**config.mk**
```make
export PLATFORM = asap7
export DESIGN_NAME = loopback_tx_gen
export DESIGN_NICKNAME = d
export VERILOG_FILES = /design/src/rtl/loopback_tx_gen.sv
export SDC_FILE = /design/constraint.sdc
export NUM_CORES = 1
export LEC_CHECK = 0
export ABC_AREA = 0
export BUFFER_PORTS_ARGS = -buffer_cell BUFx2_ASAP7_75t_R
export CAP_MARGIN = 20
export CORE_MARGIN = 1
export CORE_UTILIZATION = 31
export CORNER = BC
export DETAILED_ROUTE_END_ITERATION = 12
export PLACE_DENSITY = 0.53
export SLEW_MARGIN = 20
export SYNTH_ARGS = -nofsm -noshare
export SYNTH_HDL_FRONTEND = slang
export SYNTH_SLANG_ARGS = --single-unit
```
**constraint.sdc**
```tcl
# times in ps, capacitances in fF
create_clock -name clk -period 380 [get_ports clk]
set_input_delay 38 -clock clk [delete_from_list [all_inputs] [get_ports clk]]
set_output_delay 38 -clock clk [all_outputs]
set_load 2 [all_outputs]
```
**src/rtl/loopback_tx_gen.sv**
```systemverilog
// Transmit-side pattern source for the loopback BER path: PRBS7/15/31 or a
// fixed repeating word, with periodic bit-error injection and TX counters.
module loopback_tx_gen #(
  parameter int n_pat    = 16,
  parameter int n_period = 16
) (
  input  logic                clk,
  input  logic                rstb,
  input  logic [1:0]          mode,
  input  logic [1:0]          pat_sel,
  input  logic [30:0]         seed,
  input  logic [n_pat-1:0]    fixed_pat,
  input  logic [n_period-1:0] err_period,
  output logic                data_tx,
  output logic                tx_valid,
  output logic [63:0]         total_bits,
  output logic [63:0]         err_bits
);

  localparam int PTR_W = (n_pat > 1) ? $clog2(n_pat) : 1;
  localparam logic [1:0] MODE_RESET = 2'b00;
  localparam logic [1:0] SEL_PRBS7  = 2'b00;
  localparam logic [1:0] SEL_PRBS15 = 2'b01;
  localparam logic [1:0] SEL_PRBS31 = 2'b10;

  // LOADED means the pattern settings and LFSR have been latched at least
  // once since reset; until then every edge behaves as IDLE.
  typedef enum logic {ST_UNLOADED, ST_LOADED} state_t;

  state_t              st_q, st_d;
  logic [30:0]         lfsr_q, lfsr_d, seed_m;
  logic [PTR_W-1:0]    ptr_q, ptr_d;
  logic [n_period-1:0] cnt_q, cnt_d;
  logic [1:0]          sel_q, sel_d;
  logic [n_pat-1:0]    pat_q, pat_d;
  logic [63:0]         tot_d, err_d;
  logic                data_d, valid_d;
  logic                run, test, raw, inj;

  assign run  = (st_q == ST_LOADED) && (mode != MODE_RESET);
  assign test = run && mode[1];

  always_comb begin
    st_d    = ST_LOADED;
    lfsr_d  = lfsr_q;
    ptr_d   = ptr_q;
    cnt_d   = cnt_q;
    sel_d   = sel_q;
    pat_d   = pat_q;
    tot_d   = total_bits;
    err_d   = err_bits;
    valid_d = 1'b0;
    raw     = 1'b0;
    inj     = 1'b0;
    seed_m  = seed;

    if (!run) begin
      sel_d = pat_sel;
      pat_d = fixed_pat;
      case (pat_sel)
        SEL_PRBS7:  seed_m = {24'd0, seed[6:0]};
        SEL_PRBS15: seed_m = {16'd0, seed[14:0]};
        default:    seed_m = seed;
      endcase
      // An all-zero LFSR would lock up, so substitute 1.
      lfsr_d = (seed_m == 31'd0) ? 31'd1 : seed_m;
      ptr_d  = '0;
      cnt_d  = '0;
      tot_d  = '0;
      err_d  = '0;
    end else begin
      valid_d = 1'b1;
      case (sel_q)
        SEL_PRBS7: begin
          raw    = lfsr_q[6];
          lfsr_d = {24'd0, lfsr_q[5:0], lfsr_q[6] ^ lfsr_q[5]};
        end
        SEL_PRBS15: begin
          raw    = lfsr_q[14];
          lfsr_d = {16'd0, lfsr_q[13:0], lfsr_q[14] ^ lfsr_q[13]};
        end
        SEL_PRBS31: begin
          raw    = lfsr_q[30];
          lfsr_d = {lfsr_q[29:0], lfsr_q[30] ^ lfsr_q[27]};
        end
        default: begin
          raw   = pat_q[ptr_q];
          ptr_d = (ptr_q == PTR_W'(n_pat - 1)) ? '0 : ptr_q + 1'b1;
        end
      endcase

      if (test) begin
        tot_d = total_bits + 64'd1;
        // >= rather than == so a period shrunk below cnt fires on the next bit.
        if (err_period == '0) begin
          cnt_d = '0;
        end else if (cnt_q >= err_period - 1'b1) begin
          inj   = 1'b1;
          cnt_d = '0;
          err_d = err_bits + 64'd1;
        end else begin
          cnt_d = cnt_q + 1'b1;
        end
      end else begin
        cnt_d = '0;
      end
    end
    data_d = raw ^ inj;
  end

  always_ff @(posedge clk or negedge rstb) begin
    if (!rstb) begin
      st_q       <= ST_UNLOADED;
      lfsr_q     <= 31'd1;
      ptr_q      <= '0;
      cnt_q      <= '0;
      sel_q      <= 2'b00;
      pat_q      <= '0;
      total_bits <= '0;
      err_bits   <= '0;
      data_tx    <= 1'b0;
      tx_valid   <= 1'b0;
    end else begin
      st_q       <= st_d;
      lfsr_q     <= lfsr_d;
      ptr_q      <= ptr_d;
      cnt_q      <= cnt_d;
      sel_q      <= sel_d;
      pat_q      <= pat_d;
      total_bits <= tot_d;
      err_bits   <= err_d;
      data_tx    <= data_d;
      tx_valid   <= valid_d;
    end
  end

endmodule
```
==> summary.txt <==
Complex-gate fraction of the synthesized area - 21.52%
Adder-Cell Fraction of Synth Area - 0.1518%
Maximum number of pins on one net before global-route repair - 67
Remaining design rule violation count - 0
Area of the die - 656.1 sq um
Unique cell type count in the Yosys netlist - 40
P&R area growth vs syn - 24.36%
Bufs on Longest Clock Path - 2
Initial standard-cell utilization of the core - 31.26%
Buffers added on ports - 198
Share of post-route cells with drive strength above 1 - 33.71%
Via density per instance - 7.135
TritonCTS clock tree - done
Part of the Yosys area used for sequential elements - 43.85%
RD Place Congestion - 0.5667
Fin Clk Skew - 6.384 ps
Arrival time worst endpoint - 417 ps
Non-filler instance count after layout - 1,951
Cells after synthesis - 1,273
Async S/R FF share, synth - 100.0%
Number of H-tree branching levels - 4
Final Max Slew Viols - 0
I/O pins - 199
Worst max-slew margin expressed relative to the limit - 36.96%
Core ar. - 553.0 sq um
Netlist area before placement - 172.9 sq um
FMAX - 2690 MHz
Detailed router's first-iteration violation count - 257
Combinational family with the most area after synthesis - simple AND/OR/NAND/NOR gates
Net count, final - 1,833
Die width - 25.62 microns
M2 routed wirelength after detailed routing - 1.750 mm
Total clock sinks - 200
Count of antenna-violating nets left after detailed routing - 0
Final instance area - 215.0 sq um
CTS Buf Count - 17
M4 routed WL - 347 microns
Worst reg-to-reg path cell count - 10
Drt first pass iters - 4
Placement row count - 87
RSZ-0062 raised after global routing - yes
Peak supply drop - 0.004096 V
Wire length of the first global-routing pass - 6.712 mm
Reported max-cap violation count - 0
Leakage power summed over all cells - 110.9 nW
Simple-gate share of the synthesized area - 23.48%
Final critical-path setup slack - 8.255 ps
Power density relative to cell area - 7218 mW/mm^2
Mean post-synth cell area - 0.1358 sq um
Status - finished, final reports clean
Total wirelength of the detailed-routed design - 4.322 mm
Synthesized flop and latch total - 200
GR Util All Layers - 8.049%
Worst Hold Depth - 3
Average wire per cell in the routed design - 2.215 microns
Number of global-route vias before repair - 12,910
Endpoint class of the critical path - register
Die height - 25.62 microns
Post-detailed-placement half-perimeter wirelength - 3.156 mm
Fin crit period - 371.7 ps
Clk Tree Root Cell - BUFx8
Yosys warning total - 1
Final Hold Slack - 4.926 ps
Placed Area - 202.2 sq um
Sum of negative setup slack - 0 ps
Final-report hold violation count - 0
Count of placed standard cells including taps - 1,843
Pre-CTS setup slack - 6.995 ps
Primary FF master, synth - DFFASRHQNx1
Worst Hold Class - in -> reg
Clk slew on worst S/H paths - 13 ps
Clock latency reported for the late side of the worst-skew pair - 63 ps
Category of the most critical setup path - reg -> reg
Routed vias - 13,920
Antenna diodes - 0
Total congestion overflow after global routing - 0
Xor and xnor area share after synthesis - 2.606%
Crit start category - register
Ratio of final minimum period to clock period - 97.83%
Wire length on M3 - 2.070 mm
Post-Route Utilization - 38.88%
Final count of negative-setup-slack endpoints - 0
Worst Tran Pin Value - 201.7 ps
Max Fanout on Critical Path - 6
Critical Path RT - 425 ps
Overall Power - 1.552 mW
-- Yosys cell counts, drive strengths merged, types with 2 or more instances --
library cell / count / area (sq um)
DFFASRHQN: 200 / 75.82
MAJ: 2 / 0.2624
OA21: 64 / 6.532
AO222: 23 / 4.024
OA31: 2 / 0.4374
OR2: 30 / 2.624
NOR3: 4 / 0.6415
AND4: 7 / 0.7144
AOI211: 2 / 0.3499
AO21: 94 / 8.223
XOR2: 8 / 1.283
AO32: 9 / 1.050
AND5: 3 / 0.3499
OR5: 35 / 4.082
NAND2: 32 / 2.799
AOI221: 2 / 0.4082
AOI21: 27 / 3.149
AO22: 4 / 0.5249
BUF: 71 / 5.278
OAI22: 2 / 0.2916
AND2: 44 / 3.849
INV: 210 / 9.185
NOR2: 49 / 4.287
AND3: 55 / 4.811
AO221: 13 / 1.895
OA211: 24 / 2.799
OR3: 103 / 9.010
OAI21: 56 / 6.532
OR4: 71 / 7.261
AO211: 2 / 0.4666
XNOR2: 20 / 3.222
-- final timing paths --
kind,start,slack (ps),endpoint
max,err_bits[0],8,err_bits[61]
min,seed[19],5,lfsr_q[19]
max reg2reg,err_bits[0],8,err_bits[61]
min reg2reg,total_bits[32],43,total_bits[32]
max in group asynchronous,rstb,253,total_bits[34]
min in group asynchronous,rstb,9,pat_q[7]
-- power by group --
group          internal (mW)  switching (mW)
clock                  0.482           0.339
sequential             0.498          0.0155
combinational         0.0970           0.120
total                   1.08           0.475
-- layout make-up --
| type | instances | area (sq um) |
|---|---|---|
| Fill cell | 2832 | 338.0 |
| Multi-Input combinational cell | 791 | 82.58 |
| Sequential cell | 200 | 75.82 |
| Timing Repair Buffer | 343 | 26.30 |
| Inverter | 210 | 9.200 |
| Tie cell | 201 | 8.792 |
| Clock buffer | 25 | 6.357 |
| Tap cell | 174 | 5.074 |
| Clock inverter | 7 | 0.8894 |
-- state kept, by name, indices dropped and copies added, names as in the netlist --
signal and cells:
err_bits 64, total_bits 64, lfsr_q 31, cnt_q 16, pat_q 16, ptr_q 4, sel_q 2, data_tx 1
st_q 1, tx_valid 1
-- logic make-up after synthesis --
group                      after synthesis
adders and majority gates                2
buffers and inverters                  281
other                                    1
AOI/OAI and AO/OA                      327
xor gates and xnor gates                28
DFF                                    200
and+or+nand+nor                        434
-- cells in the final DEF (no fill, tap or decap), drive strengths merged, types with 3 or more instances in the layout --
master / count
AND3: 55
BUF: 368
XNOR2: 20
TIEHI: 201
NOR2: 49
AOI21: 27
OR3: 103
AO21: 94
AND2: 44
AND5: 3
OR2: 30
AO32: 9
OA21: 64
OR4: 71
NOR3: 4
AO222: 23
OAI21: 56
NAND2: 32
AO22: 4
INV: 216
OA211: 24
AND4: 7
AO221: 13
XOR2: 8
OR5: 35
DFFASRHQN: 200
-- per-layer routing --
metal  track usage (%)  vias to the layer above  share of wire (%)
M6                   0                        0                  0
M1                   -                     5248                  -
M7                   0                        -                  0
M2               18.82                     7827                 40
M3               15.67                      697                 48
M5               2.129                        0                3.6
M4               2.859                      148                8.0
-- critical path: stages, from the launching register on --
cell and delay [ps]:
DFFASRHQNx1 43, OR4x1 30, OR5x1 44, OR4x1 34, OR4x1 32, OR5x1 38
OR3x1 27, OR4x2 40, OR5x1 38, OAI21x1 10, AND3x1 18
-- repair_timing --
item	CTS	global route
cloned	0	0
gates resized for setup	1	0
pin swaps	0	9
endpoints found under the hold margin	62	1
setup buffers	0	2
hold buffers	73	1
endpoints found under the setup margin	1	3
Power figures use the tool's default switching activity.
